### config.mk
export PLATFORM = ihp-sg13g2
export DESIGN_NAME = fetch_stall_responder_flat
export DESIGN_NICKNAME = d
export VERILOG_FILES = /design/src/rtl/fetch_stall_responder_pkg.sv /design/src/rtl/fetch_stall_responder_if.sv /design/src/rtl/fetch_stall_responder_sat_counter.sv /design/src/rtl/fetch_stall_responder.sv /design/src/flat_wrapper.sv
export SDC_FILE = /design/constraint.sdc
export NUM_CORES = 1
export LEC_CHECK = 0
export ABC_AREA = 1
export BUFFER_PORTS_ARGS = -buffer_cell sg13g2_buf_4
export CAP_MARGIN = 20
export CORE_AREA = 20 20 172 175
export DETAILED_ROUTE_END_ITERATION = 8
export DIE_AREA = 0 0 192 195
export HOLD_SLACK_MARGIN = 0.02
export PLACE_DENSITY = 0.85
export SETUP_SLACK_MARGIN = 0.05
export SKIP_CTS_REPAIR_TIMING = 1
export SYNTH_ARGS = -nofsm -noshare
export SYNTH_HDL_FRONTEND = slang
export SYNTH_SLANG_ARGS = --single-unit
### constraint.sdc
create_clock -name clk -period 4.5 [get_ports clk]
set_input_delay 1.125 -clock clk [delete_from_list [all_inputs] [get_ports clk]]
set_output_delay 1.125 -clock clk [all_outputs]
set_load 0.01 [all_outputs]
### src/rtl/fetch_stall_responder_pkg.sv
// Shared fetch-stage constants: NOP encoding, PC step and default reset vector.
package fetch_stall_responder_pkg;

  localparam logic [31:0] NOP_INSTR        = 32'h0000_0000;
  localparam logic [31:0] PC_INC           = 32'd4;
  localparam logic [31:0] RESET_PC_DEFAULT = 32'h0000_0000;

endpackage

### src/rtl/fetch_stall_responder_if.sv
// Bus between the ID-stage hazard/branch logic, instruction memory and the fetch responder.
interface fetch_stall_responder_if #(
  parameter int CNT_W = 16
);

  logic             pc_write;
  logic             if_id_write;
  logic             id_ex_flush;
  logic             branch_taken;
  logic [31:0]      branch_target;
  logic             jump;
  logic [31:0]      jump_target;
  logic [31:0]      imem_instr;
  logic             clr_counters;
  logic [31:0]      pc;
  logic [31:0]      if_id_pc_plus4;
  logic [31:0]      if_id_instr;
  logic             if_id_valid;
  logic             id_ex_bubble;
  logic [CNT_W-1:0] stall_cycles;
  logic [CNT_W-1:0] flush_count;
  logic             stall_timeout;
  logic             protocol_err;

  modport master (
    output pc_write, if_id_write, id_ex_flush, branch_taken, branch_target,
           jump, jump_target, imem_instr, clr_counters,
    input  pc, if_id_pc_plus4, if_id_instr, if_id_valid, id_ex_bubble,
           stall_cycles, flush_count, stall_timeout, protocol_err
  );

  modport slave (
    input  pc_write, if_id_write, id_ex_flush, branch_taken, branch_target,
           jump, jump_target, imem_instr, clr_counters,
    output pc, if_id_pc_plus4, if_id_instr, if_id_valid, id_ex_bubble,
           stall_cycles, flush_count, stall_timeout, protocol_err
  );

endinterface

### src/rtl/fetch_stall_responder_sat_counter.sv
// Saturating up-counter with synchronous clear that wins over increment.
module sat_counter #(
  parameter int W = 16
) (
  input  logic         clk,
  input  logic         rst,
  input  logic         clr_i,
  input  logic         inc_i,
  output logic [W-1:0] count_o
);

  logic [W-1:0] count_q;
  logic [W-1:0] count_d;

  always_comb begin
    count_d = count_q;
    if (clr_i) begin
      count_d = '0;
    end else if (inc_i && (count_q != {W{1'b1}})) begin
      count_d = count_q + {{(W-1){1'b0}}, 1'b1};
    end else begin
      count_d = count_q;
    end
  end

  always_ff @(posedge clk or posedge rst) begin
    if (rst) begin
      count_q <= '0;
    end else begin
      count_q <= count_d;
    end
  end

  assign count_o = count_q;

endmodule

### src/rtl/fetch_stall_responder.sv
// Fetch-side owner of the PC and IF/ID register; applies stall, redirect and flush
// decisions from ID and keeps stall/flush statistics with sticky debug flags.
module fetch_stall_responder
  import fetch_stall_responder_pkg::*;
#(
  parameter logic [31:0] RESET_PC  = RESET_PC_DEFAULT,
  parameter int          CNT_W     = 16,
  parameter int          MAX_STALL = 8
) (
  input logic                    clk,
  input logic                    rst,
  fetch_stall_responder_if.slave bus
);

  localparam int             RUN_W    = $clog2(MAX_STALL + 1);
  localparam logic [RUN_W-1:0] RUN_LAST = RUN_W'(MAX_STALL - 1);

  logic [31:0]      pc_q, pc_d;
  logic [31:0]      ifid_pc4_q, ifid_pc4_d;
  logic [31:0]      ifid_instr_q, ifid_instr_d;
  logic             ifid_valid_q, ifid_valid_d;
  logic             bubble_q;
  logic [RUN_W-1:0] run_q, run_d;
  logic             timeout_q, timeout_d;
  logic             perr_q, perr_d;
  logic             redirect_s;
  logic             flush_s;
  logic [31:0]      pc_plus4_s;

  // A redirect during a stall is dropped: the branch stays in IF/ID and resolves again.
  always_comb begin
    redirect_s   = (bus.branch_taken | bus.jump) & bus.pc_write;
    flush_s      = bus.if_id_write & redirect_s;
    pc_plus4_s   = pc_q + PC_INC;
    pc_d         = pc_q;
    ifid_pc4_d   = ifid_pc4_q;
    ifid_instr_d = ifid_instr_q;
    ifid_valid_d = ifid_valid_q;
    run_d        = run_q;
    timeout_d    = timeout_q;
    perr_d       = perr_q;

    if (!bus.pc_write)         pc_d = pc_q;
    else if (bus.branch_taken) pc_d = bus.branch_target;
    else if (bus.jump)         pc_d = bus.jump_target;
    else                       pc_d = pc_plus4_s;

    if (!bus.if_id_write) begin
      ifid_pc4_d   = ifid_pc4_q;
      ifid_instr_d = ifid_instr_q;
      ifid_valid_d = ifid_valid_q;
    end else if (redirect_s) begin
      ifid_pc4_d   = 32'h0000_0000;
      ifid_instr_d = NOP_INSTR;
      ifid_valid_d = 1'b0;
    end else begin
      ifid_pc4_d   = pc_plus4_s;
      ifid_instr_d = bus.imem_instr;
      ifid_valid_d = 1'b1;
    end

    // Run length saturates at the trigger value; the sticky flag keeps the history.
    if (bus.clr_counters) begin
      run_d     = '0;
      timeout_d = 1'b0;
      perr_d    = 1'b0;
    end else begin
      if (bus.pc_write)          run_d = '0;
      else if (run_q != RUN_LAST) run_d = run_q + {{(RUN_W-1){1'b0}}, 1'b1};
      else                       run_d = run_q;
      timeout_d = timeout_q | (~bus.pc_write & (run_q == RUN_LAST));
      perr_d    = perr_q | (bus.pc_write ^ bus.if_id_write);
    end
  end

  always_ff @(posedge clk or posedge rst) begin
    if (rst) begin
      pc_q         <= RESET_PC;
      ifid_pc4_q   <= 32'h0000_0000;
      ifid_instr_q <= NOP_INSTR;
      ifid_valid_q <= 1'b0;
      bubble_q     <= 1'b0;
      run_q        <= '0;
      timeout_q    <= 1'b0;
      perr_q       <= 1'b0;
    end else begin
      pc_q         <= pc_d;
      ifid_pc4_q   <= ifid_pc4_d;
      ifid_instr_q <= ifid_instr_d;
      ifid_valid_q <= ifid_valid_d;
      bubble_q     <= bus.id_ex_flush;
      run_q        <= run_d;
      timeout_q    <= timeout_d;
      perr_q       <= perr_d;
    end
  end

  sat_counter #(.W(CNT_W)) u_stall_cnt (
    .clk     (clk),
    .rst     (rst),
    .clr_i   (bus.clr_counters),
    .inc_i   (~bus.pc_write),
    .count_o (bus.stall_cycles)
  );

  sat_counter #(.W(CNT_W)) u_flush_cnt (
    .clk     (clk),
    .rst     (rst),
    .clr_i   (bus.clr_counters),
    .inc_i   (flush_s),
    .count_o (bus.flush_count)
  );

  assign bus.pc             = pc_q;
  assign bus.if_id_pc_plus4 = ifid_pc4_q;
  assign bus.if_id_instr    = ifid_instr_q;
  assign bus.if_id_valid    = ifid_valid_q;
  assign bus.id_ex_bubble   = bubble_q;
  assign bus.stall_timeout  = timeout_q;
  assign bus.protocol_err   = perr_q;

endmodule

### src/flat_wrapper.sv
// flat-port wrapper written by rule: the top's interface ports become plain ports
module fetch_stall_responder_flat import fetch_stall_responder_pkg::*;
#(
  parameter logic [31:0] RESET_PC  = RESET_PC_DEFAULT,
  parameter int          CNT_W     = 16,
  parameter int          MAX_STALL = 8
)
  (clk, rst, bus_pc_write, bus_if_id_write, bus_id_ex_flush, bus_branch_taken, bus_branch_target, bus_jump, bus_jump_target, bus_imem_instr, bus_clr_counters, bus_pc, bus_if_id_pc_plus4, bus_if_id_instr, bus_if_id_valid, bus_id_ex_bubble, bus_stall_cycles, bus_flush_count, bus_stall_timeout, bus_protocol_err);
  fetch_stall_responder_if #(.CNT_W(CNT_W)) bus_i ();
  input logic clk;
  input logic rst;
  input wire logic [$bits(bus_i.pc_write)-1:0] bus_pc_write;
  input wire logic [$bits(bus_i.if_id_write)-1:0] bus_if_id_write;
  input wire logic [$bits(bus_i.id_ex_flush)-1:0] bus_id_ex_flush;
  input wire logic [$bits(bus_i.branch_taken)-1:0] bus_branch_taken;
  input wire logic [$bits(bus_i.branch_target)-1:0] bus_branch_target;
  input wire logic [$bits(bus_i.jump)-1:0] bus_jump;
  input wire logic [$bits(bus_i.jump_target)-1:0] bus_jump_target;
  input wire logic [$bits(bus_i.imem_instr)-1:0] bus_imem_instr;
  input wire logic [$bits(bus_i.clr_counters)-1:0] bus_clr_counters;
  output wire logic [$bits(bus_i.pc)-1:0] bus_pc;
  output wire logic [$bits(bus_i.if_id_pc_plus4)-1:0] bus_if_id_pc_plus4;
  output wire logic [$bits(bus_i.if_id_instr)-1:0] bus_if_id_instr;
  output wire logic [$bits(bus_i.if_id_valid)-1:0] bus_if_id_valid;
  output wire logic [$bits(bus_i.id_ex_bubble)-1:0] bus_id_ex_bubble;
  output wire logic [$bits(bus_i.stall_cycles)-1:0] bus_stall_cycles;
  output wire logic [$bits(bus_i.flush_count)-1:0] bus_flush_count;
  output wire logic [$bits(bus_i.stall_timeout)-1:0] bus_stall_timeout;
  output wire logic [$bits(bus_i.protocol_err)-1:0] bus_protocol_err;
  assign bus_i.pc_write = bus_pc_write;
  assign bus_i.if_id_write = bus_if_id_write;
  assign bus_i.id_ex_flush = bus_id_ex_flush;
  assign bus_i.branch_taken = bus_branch_taken;
  assign bus_i.branch_target = bus_branch_target;
  assign bus_i.jump = bus_jump;
  assign bus_i.jump_target = bus_jump_target;
  assign bus_i.imem_instr = bus_imem_instr;
  assign bus_i.clr_counters = bus_clr_counters;
  assign bus_pc = bus_i.pc;
  assign bus_if_id_pc_plus4 = bus_i.if_id_pc_plus4;
  assign bus_if_id_instr = bus_i.if_id_instr;
  assign bus_if_id_valid = bus_i.if_id_valid;
  assign bus_id_ex_bubble = bus_i.id_ex_bubble;
  assign bus_stall_cycles = bus_i.stall_cycles;
  assign bus_flush_count = bus_i.flush_count;
  assign bus_stall_timeout = bus_i.stall_timeout;
  assign bus_protocol_err = bus_i.protocol_err;
  fetch_stall_responder #(.RESET_PC(RESET_PC), .CNT_W(CNT_W), .MAX_STALL(MAX_STALL)) u_core (.clk(clk), .rst(rst), .bus(bus_i));
endmodule
### Word level (Yosys, flattened, before mapping)

Cells that the tools add are included.

* bits in registers: 136
* output and inout bits: 132

* add/sub/neg operators: 4
* eq/ne operators: 4
* muxes and demuxes: 14
* bitwise operators: 8
* reductions and logical operators: 5

Operator list (count)
* 32-bit two-way mux: 4
* 16-bit two-way mux: 4
* 16-bit by 1-bit adder with 16-bit output (second input constant): 2
* 32-bit by 3-bit adder with 32-bit output (second input constant): 1
* 16-bit != test (second input constant): 2
* 4-bit two-way mux: 3
* 4-bit by 1-bit adder with 4-bit output (second input constant): 1
* 4-bit by 3-bit equality test with 1-bit output (second input constant): 1
* 4-bit by 3-bit != test with 1-bit output (second input constant): 1
* 2-bit nonzero test: 2
* 1-bit bitwise AND: 3
* 1-bit two-way mux: 3
* 1-bit OR: 3
* 3-bit nonzero test: 1
* 1-bit logical AND: 2
* 1-bit NOT: 1
* 1-bit bitwise XOR: 1

### Logic depth before layout (Yosys ltp)

Gate-level depths: netlist of the first run.

* depth in word-level cells: 6
* depth in mapped cells: 22
* gate-level depth less buffers: 22

### Hierarchy

From an unflattened synthesis of the first run, not the netlist that was laid out.

* cells, all modules: 804
* area total of the unflattened synthesis: 12269.7 µm²

Modules (own cells, without submodules)
* fetch_stall_responder: instances 1, cells an instance 548, area each 8891.2 µm², sequential area each 5094.8 µm²
* sat_counter: instances 2, cells an instance 128, area each 1689.2 µm², sequential area each 783.8 µm²

### Worst setup path after synthesis of the first run

OpenSTA, ideal clock, no wires.

* path kind: in2reg
* start point: in bus_pc_write
* end point: reg u_core.u_flush_cnt.count_q[10] (netlist: u_core.u_flush_cnt.count_o[10])
* library setup time: 0.129 ns
* data arrival time: 2.519 ns
* slack: 1.851 ns
* stages on the path: 18
* path buffers: 1
* cell sequence: buf_1 inv_1 nor2_1 inv_1 nor2_1 inv_1 a21oi_1 nand2_1 inv_1 nand2_1 inv_1 nand2_1 nor2_1 inv_1 nor3_1 and2_1 nor2_1 nor3_1

* cells in the longest elaborated chain, start to end: 4

RTL lines
* start, declared: line flat_wrapper.sv:12 `input wire logic [$bits(bus_i.pc_write)-1:0] bus_pc_write;`
* 1-bit bitwise AND: line fetch_stall_responder.sv:32 `redirect_s = (bus.branch_taken | bus.jump) & bus.pc_write;`
* 1-bit bitwise AND: line fetch_stall_responder.sv:33 `flush_s = bus.if_id_write & redirect_s;`
* 1-bit logical AND: line fetch_stall_responder_sat_counter.sv:19 `end else if (inc_i && (count_q != {W{1'b1}})) begin`
* 2-bit nonzero test (no source line)
* end signal, assigned: line fetch_stall_responder_sat_counter.sv:30 `count_q <= count_d;`
* end, declared: line fetch_stall_responder_sat_counter.sv:12 `logic [W-1:0] count_q;`

No other way between the ends.
A chain may end at the register's enable or synchronous reset.

### Worst setup path after layout of the first run

* start point: reg u_core.pc_q[2] (netlist: u_core.bus.pc[2])
* end point: reg u_core.pc_q[29] (netlist: u_core.bus.pc[29])

* cells in the longest elaborated chain, start to end: 3

RTL lines
* start, declared: line fetch_stall_responder.sv:18 `logic [31:0] pc_q, pc_d;`
* start signal, assigned: line fetch_stall_responder.sv:87 `pc_q <= pc_d;`
* 32-bit by 3-bit adder with 32-bit output: line fetch_stall_responder.sv:34 `pc_plus4_s = pc_q + PC_INC;`
* 32-bit two-way mux: line fetch_stall_responder.sv:45 `else if (bus.jump) pc_d = bus.jump_target;`
* 32-bit two-way mux: line fetch_stall_responder.sv:44 `else if (bus.branch_taken) pc_d = bus.branch_target;`

No other way between the ends.

==> results of run 1 <==
## Yosys cell counts, types with 14 or more instances
master	n
dfrbpq_1	136
inv_1	125
nand2_1	111
o21ai_1	79
nor2_1	41
buf_1	34
a221oi_1	31
a22oi_1	29
nor3_1	28
a21oi_1	23
nor2b_1	19
xnor2_1	15
nand3_1	14
## through the flow
step	worst slack, ns	hold WS [ns]	total power, mW
2_1_floorplan	0.845	0.258	1.95
3_3_place_gp	1.59	0.275	2.17
3_5_place_dp	1.39	0.280	2.18
4_1_cts	1.31	0.287	3.68
5_1_grt	0.896	0.310	3.77
6_report	1.32	0.285	3.66
## area by class of cell
class	count	area share
Clock inverter	8	0.00261
Multi-Input combinational cell	417	0.234
Inverter	125	0.0408
Sequential cell	136	0.400
Timing Repair Buffer	300	0.233
Clock buffer	49	0.0902
## state kept, by name, summed over array words and instances, names as in the netlist
| name | cells |
|---|---|
| u_core.bus.if_id_valid | 1 |
| u_core.bus.if_id_instr | 32 |
| u_core.bus.protocol_err | 1 |
| u_core.bus.id_ex_bubble | 1 |
| u_core.bus.stall_timeout | 1 |
| u_core.bus.pc | 32 |
| u_core.u_stall_cnt.count_o | 16 |
| u_core.bus.if_id_pc_plus4 | 32 |
| u_core.run_q | 4 |
| u_core.u_flush_cnt.count_o | 16 |
## where the power goes
part | total [mW] | internal (mW) | switching, mW
clock network | 1.49 | 1.06 | 0.435
registers | 1.80 | 1.75 | 0.0482
logic | 0.374 | 0.192 | 0.183
total | 3.66 | 3.00 | 0.665
## routing by layer
layer | part of all wire | routed length (µm) | vias to the layer above | global-route usage
Metal2 | 0.57 | 16600 | 2805 | 0.284
Metal4 | 0.038 | 1100 | 0 | 0.00246
Metal1 | - | - | 3119 | -
Metal3 | 0.39 | 11300 | 160 | 0.141
Metal5 | 0 | 0 | - | 0
## worst min path at each step
stage                                             end  slack [ns]                   startpoint
after floorplan           u_core.run_q[2]$_DFFE_PP0P_        0.26  u_core.run_q[3]$_DFFE_PP0P_
after global placement    u_core.run_q[2]$_DFFE_PP0P_        0.28  u_core.run_q[3]$_DFFE_PP0P_
after detailed placement  u_core.run_q[2]$_DFFE_PP0P_        0.28  u_core.run_q[3]$_DFFE_PP0P_
after CTS                 u_core.run_q[2]$_DFFE_PP0P_        0.29  u_core.run_q[3]$_DFFE_PP0P_
after global routing      u_core.run_q[2]$_DFFE_PP0P_        0.31  u_core.run_q[3]$_DFFE_PP0P_
final                     u_core.run_q[2]$_DFFE_PP0P_        0.29  u_core.run_q[3]$_DFFE_PP0P_
## kinds of logic (layout without fill, tap and decap cells)
family,Yosys count,count (layout)
xor gates and xnor gates,16,16
AOI/OAI and AO/OA,165,165
and+or+nand+nor,236,236
buffers and inverters,160,482
DFF,136,136
==> results_dict.tcl, run 1 <==
set metrics [dict create \
    status "finished with violations" \
    violations "max-fanout violations" \
    ir_drop_mv 9.45 \
    ys_seq_area_frac 0.580 \
    crit_end "u_core.bus.pc[29]$_DFFE_PP0P_" \
    grt_pass1_wl_mm 43.8 \
    drv_cap 0 \
    ys_seq_elements 136 \
    place_area_um2 15100 \
    syn_area_um2 11500 \
    die_h_um 195 \
    clock-sinks 136 \
    synth.top_cells.by_area "dfrbpq_1 (58%), nand2_1 (7.0%), o21ai_1 (6.2%)" \
    boundaryPins 236 \
    synth_cell_types 24 \
    die_x_um 192 \
    r2r-end "u_core.bus.pc[29]$_DFFE_PP0P_" \
    synthCells 713 \
    synth.largest_area_cell "dfrbpq_1" \
    grt.overflow.total 0 \
    cts_tree "built" \
    hold_violations 0 \
    syn-num-nets 817 \
    final_cell_mix "buf_4 (235), dfrbpq_1 (136), inv_1 (133), nand2_1 (111), o21ai_1 (79)" \
    die_area_um2 37400 \
    ant_nets 0 \
    hpwlAfterDp_mm 23.3 \
    drtIter0Drc 327 \
    setup_tns_ns 0 \
    clk_pin_slew_ns 0.03 \
    cts.htree.levels 5 \
    grt_pass1_vias 6093 \
    antenna_found_initial 0 \
    layoutNonFillerInstCount 1035 \
    leakage_nw 546 \
    nets 1133 \
    port_buffers 235 \
    timing.fmax_mhz 314 \
    final_area_um2 16700 \
    cts_buffer_depth 3 \
    end_kind "register" \
    crit_start "u_core.bus.pc[2]$_DFFE_PP0P_" \
    synth_top_area_share 0.580 \
    cp.depth 14 \
    rows 40 \
    muxShareOfSynthArea 0 \
    critPathMaxStageDelay_ns 0.29 \
    hold_class "register to register" \
    final-seq-area_um2 6660 \
    detail_route.wl_per_cell_um 28.0 \
    crit_type "register to register" \
    numCtsBuffers 49 \
    power.density_nw_per_um2 220 \
    place_inst 978 \
    yosys.area_share.simple 0.168 \
    synthXorXnorAreaFrac 0.0202 \
    ys.flop_type "dfrbpq_1" \
    cpMostUsedCell "nor3_2" \
    reg2reg_from "u_core.bus.pc[2]$_DFFE_PP0P_" \
    setup_violations 0 \
    multiInputGateArea_um2 3900 \
    post-route-min-period_ns 3.18 \
    path_max_fanout 7 \
    initial_core_util 0.501 \
    grt_max_degree 17 \
    fillerInstances 985 \
    clock_skew_ns 0.0263 \
    taps 0 \
    grt_setup_unrepaired "false" \
    worstMarginPinSlew_ns 0.288 \
    layout_commonest_cell "buf_4" \
    place_congestion 0.523 \
    crit_path_cell_trace "nand3_1, nor3_2, nand4_1, nor3_2, nand4_1, nor3_2, nand4_1, nor3_2, nand4_1, nor3_2, nand2b_1, xnor2_1, nand2_1, a21oi_1" \
    crit_required_ns 4.74 \
    crit_family "simple AND/OR/NAND/NOR gates" \
    path_buf_inv 0 \
    drt_wl_total_mm 29.0 \
    drc 0 \
    r2r_slack_ns 1.32 \
    maxSlewViolCount 0 \
    cp-start-kind "register" \
    fanout_violations 1 \
    crit_slowest_cell "nand4_1" \
    vias 6084 \
    post-route-util 0.727 \
    coreArea_um2 22900 \
    drtPass1Iterations 5 \
    syn_to_final_growth_pct 45.0 \
    avgSynthCellArea_um2 16.1 \
    hold_depth 1 \
    grtUsageTotal 0.103 \
    r2r_cells 14 \
    min_period_over_period 0.708 \
    cp.arrival_ns 3.42 \
    synth_comb_area_leader "simple AND/OR/NAND/NOR gates" \
    diodes 0 \
    avgViaCountPerCell 5.88 \
    clockRootBuffer "buf_8" \
    relSlewSlack 0.885 \
    yosysWarnings 1 \
    clk_latency_ns 0.38 \
    synth_compound_area_frac 0.151 \
    drive_above_1_share 0.282 \
]
(Power assumes the default switching activity.)
==> inputs of run 2 (changes only) <==
==> constraint.sdc (replaced) <==
create_clock -name clk -period 3.1 [get_ports clk]
set_input_delay 0.775 -clock clk [delete_from_list [all_inputs] [get_ports clk]]
set_output_delay 0.775 -clock clk [all_outputs]
set_load 0.01 [all_outputs]
==> run 2 against run 1 <==
  * The flow still finishes with violations (max-fanout violations)
  * Sequential share of layout area decreased by 0.23 points
  * Routed wire length increased by 2.2%
  * Final area increased by 0.59%
  * Clock power increased by 45%
  * Worst setup slack got worse by 1.1 ns
  * First-iteration DRC count decreased by 5.2%
==> results_dict.tcl, run 2 (synthesized netlist as in run 1, its figures left out) <==
set metrics [dict create \
    drt_wl_total_mm 29.6 \
    clock-sinks 136 \
    power_switching_uw 968 \
    end_kind "register" \
    r2r_cells 16 \
    crit_required_ns 3.34 \
    avgViaCountPerCell 5.82 \
    cts.htree.levels 5 \
    detail_route.wl_per_cell_um 28.3 \
    cts_buffer_depth 3 \
    path_buf_inv 2 \
    hold_depth 1 \
    coreArea_um2 22900 \
    layoutNonFillerInstCount 1048 \
    boundaryPins 236 \
    initial_core_util 0.501 \
    status "finished with violations" \
    cp-start-kind "register" \
    crit_start "u_core.bus.pc[2]$_DFFE_PP0P_" \
    post-route-util 0.731 \
    die_h_um 195 \
    final-seq-area_um2 6660 \
    clk_pin_slew_ns 0.02 \
    cts_tree "built" \
    leakage_nw 535 \
    crit_path_cell_trace "nand3_1, nor3_2, nand4_1, nor3_2, nand4_1, buf_2, nor3_2, nand4_1, buf_2, nor3_2, nand4_1, nor3_2, nand3_1, nand2b_2, nand3_1, a21oi_2" \
    place_congestion 0.523 \
    r2r-end "u_core.bus.pc[31]$_DFFE_PP0P_" \
    crit_slowest_cell "dfrbpq_1" \
    rows 40 \
    r2r_slack_ns 0.22 \
    cp.arrival_ns 3.11 \
    timing.fmax_mhz 347 \
    setup_violations 0 \
    grt_setup_unrepaired "false" \
    final_area_um2 16800 \
    ir_drop_mv 3.43 \
    antenna_found_initial 0 \
    place_area_um2 15200 \
    power.density_nw_per_um2 317 \
    die_area_um2 37400 \
    hpwlAfterDp_mm 23.3 \
    p_clk_frac 0.407 \
    path_max_fanout 6 \
    drive_above_1_share 0.281 \
    maxSlewViolCount 0 \
    clockRootBuffer "buf_8" \
    worstMarginPinSlew_ns 0.308 \
    violations "max-fanout violations" \
    finalPower_mw 5.32 \
    fillerInstances 1019 \
    hold_violations 0 \
    drtIter0Drc 310 \
    cp.depth 16 \
    relSlewSlack 0.877 \
    diodes 0 \
    p_int_mw 4.35 \
    cpMostUsedCell "nor3_2" \
    layout_commonest_cell "buf_4" \
    critPathMaxStageDelay_ns 0.25 \
    place_inst 982 \
    setup_tns_ns 0 \
    drv_cap 0 \
    port_buffers 235 \
    hold_class "register to register" \
    grt_max_degree 17 \
    min_period_over_period 0.929 \
    post-route-min-period_ns 2.88 \
    grt_pass1_wl_mm 43.9 \
    ant_nets 0 \
    drtPass1Iterations 5 \
    crit_family "simple AND/OR/NAND/NOR gates" \
    seqPwrFrac 0.490 \
    grt_pass1_vias 5998 \
    nets 1146 \
    die_x_um 192 \
    grt.overflow.total 0 \
    reg2reg_from "u_core.bus.pc[2]$_DFFE_PP0P_" \
    clock_skew_ns 0.0101 \
    grtUsageTotal 0.104 \
    combinationalPowerShare 0.103 \
    clk_latency_ns 0.36 \
    numCtsBuffers 49 \
    final_cell_mix "buf_4 (235), dfrbpq_1 (136), inv_1 (132), nand2_1 (111), o21ai_1 (79)" \
    multiInputGateArea_um2 3900 \
    drc 0 \
    taps 0 \
    crit_end "u_core.bus.pc[31]$_DFFE_PP0P_" \
    syn_to_final_growth_pct 45.9 \
    switching_share 0.182 \
    vias 6099 \
    crit_type "register to register" \
    fanout_violations 1 \
]
-- run 2: changes by cell type in the layout (fill, tap and decap cells not counted) --
cell,before,now
buf_1,64,76
buf_2,1,2
inv_1,133,132
inv_2,0,1
-- run 2: layout make-up --
type,count,area share
Sequential cell,136,0.397
Timing Repair Buffer,313,0.237
Multi-Input combinational cell,417,0.232
Clock buffer,49,0.0897
Inverter,125,0.0407
Clock inverter,8,0.00260
-- run 2: worst min path at each step --
stage | startpoint | end | slack (ns)
after floorplan | u_core.run_q[3]$_DFFE_PP0P_ | u_core.run_q[2]$_DFFE_PP0P_ | 0.26
after global routing | u_core.run_q[3]$_DFFE_PP0P_ | u_core.run_q[2]$_DFFE_PP0P_ | 0.30
final | u_core.run_q[3]$_DFFE_PP0P_ | u_core.run_q[2]$_DFFE_PP0P_ | 0.28
after CTS | u_core.run_q[3]$_DFFE_PP0P_ | u_core.run_q[2]$_DFFE_PP0P_ | 0.29
after detailed placement | u_core.bus.if_id_pc_plus4[30]$_DFFE_PP0P_ | u_core.bus.if_id_pc_plus4[30]$_DFFE_PP0P_ | 0.28
after global placement | u_core.run_q[3]$_DFFE_PP0P_ | u_core.run_q[2]$_DFFE_PP0P_ | 0.28
-- run 2: worst register-to-register path, stage delays in order (launching register included) --
cell	delay (ns)
dfrbpq_1	0.25
nand3_1	0.21
nor3_2	0.18
nand4_1	0.17
nor3_2	0.20
nand4_1	0.15
buf_2	0.12
nor3_2	0.15
nand4_1	0.15
buf_2	0.13
nor3_2	0.17
nand4_1	0.20
nor3_2	0.23
nand3_1	0.20
nand2b_2	0.06
nand3_1	0.11
a21oi_2	0.07
-- run 2: routing by layer --
metal / track usage / vias up / wire length [µm]
Metal1: - / 3138 / -
Metal5: 0 / - / 0
Metal2: 0.277 / 2803 / 16600
Metal4: 0.00833 / 0 / 1440
Metal3: 0.145 / 158 / 11600
-- run 2: power by group through the flow --
stage	clock network (mW)	registers [mW]	logic (mW)
after detailed placement	0	2.62	0.545
after global routing	2.26	2.62	0.595
after global placement	0	2.62	0.536
after floorplan	0	2.64	0.185
after CTS	2.18	2.61	0.553
final	2.16	2.61	0.548
-- run 2: per-stage QoR --
| stage | worst slack, ns | hold WS, ns |
|---|---|---|
| after floorplan | 0.496 | 0.258 |
| after global placement | 0.296 | 0.275 |
| after detailed placement | 0.0649 | 0.284 |
| after CTS | -0.0543 | 0.286 |
| after global routing | 0.0390 | 0.298 |
| final | 0.221 | 0.280 |
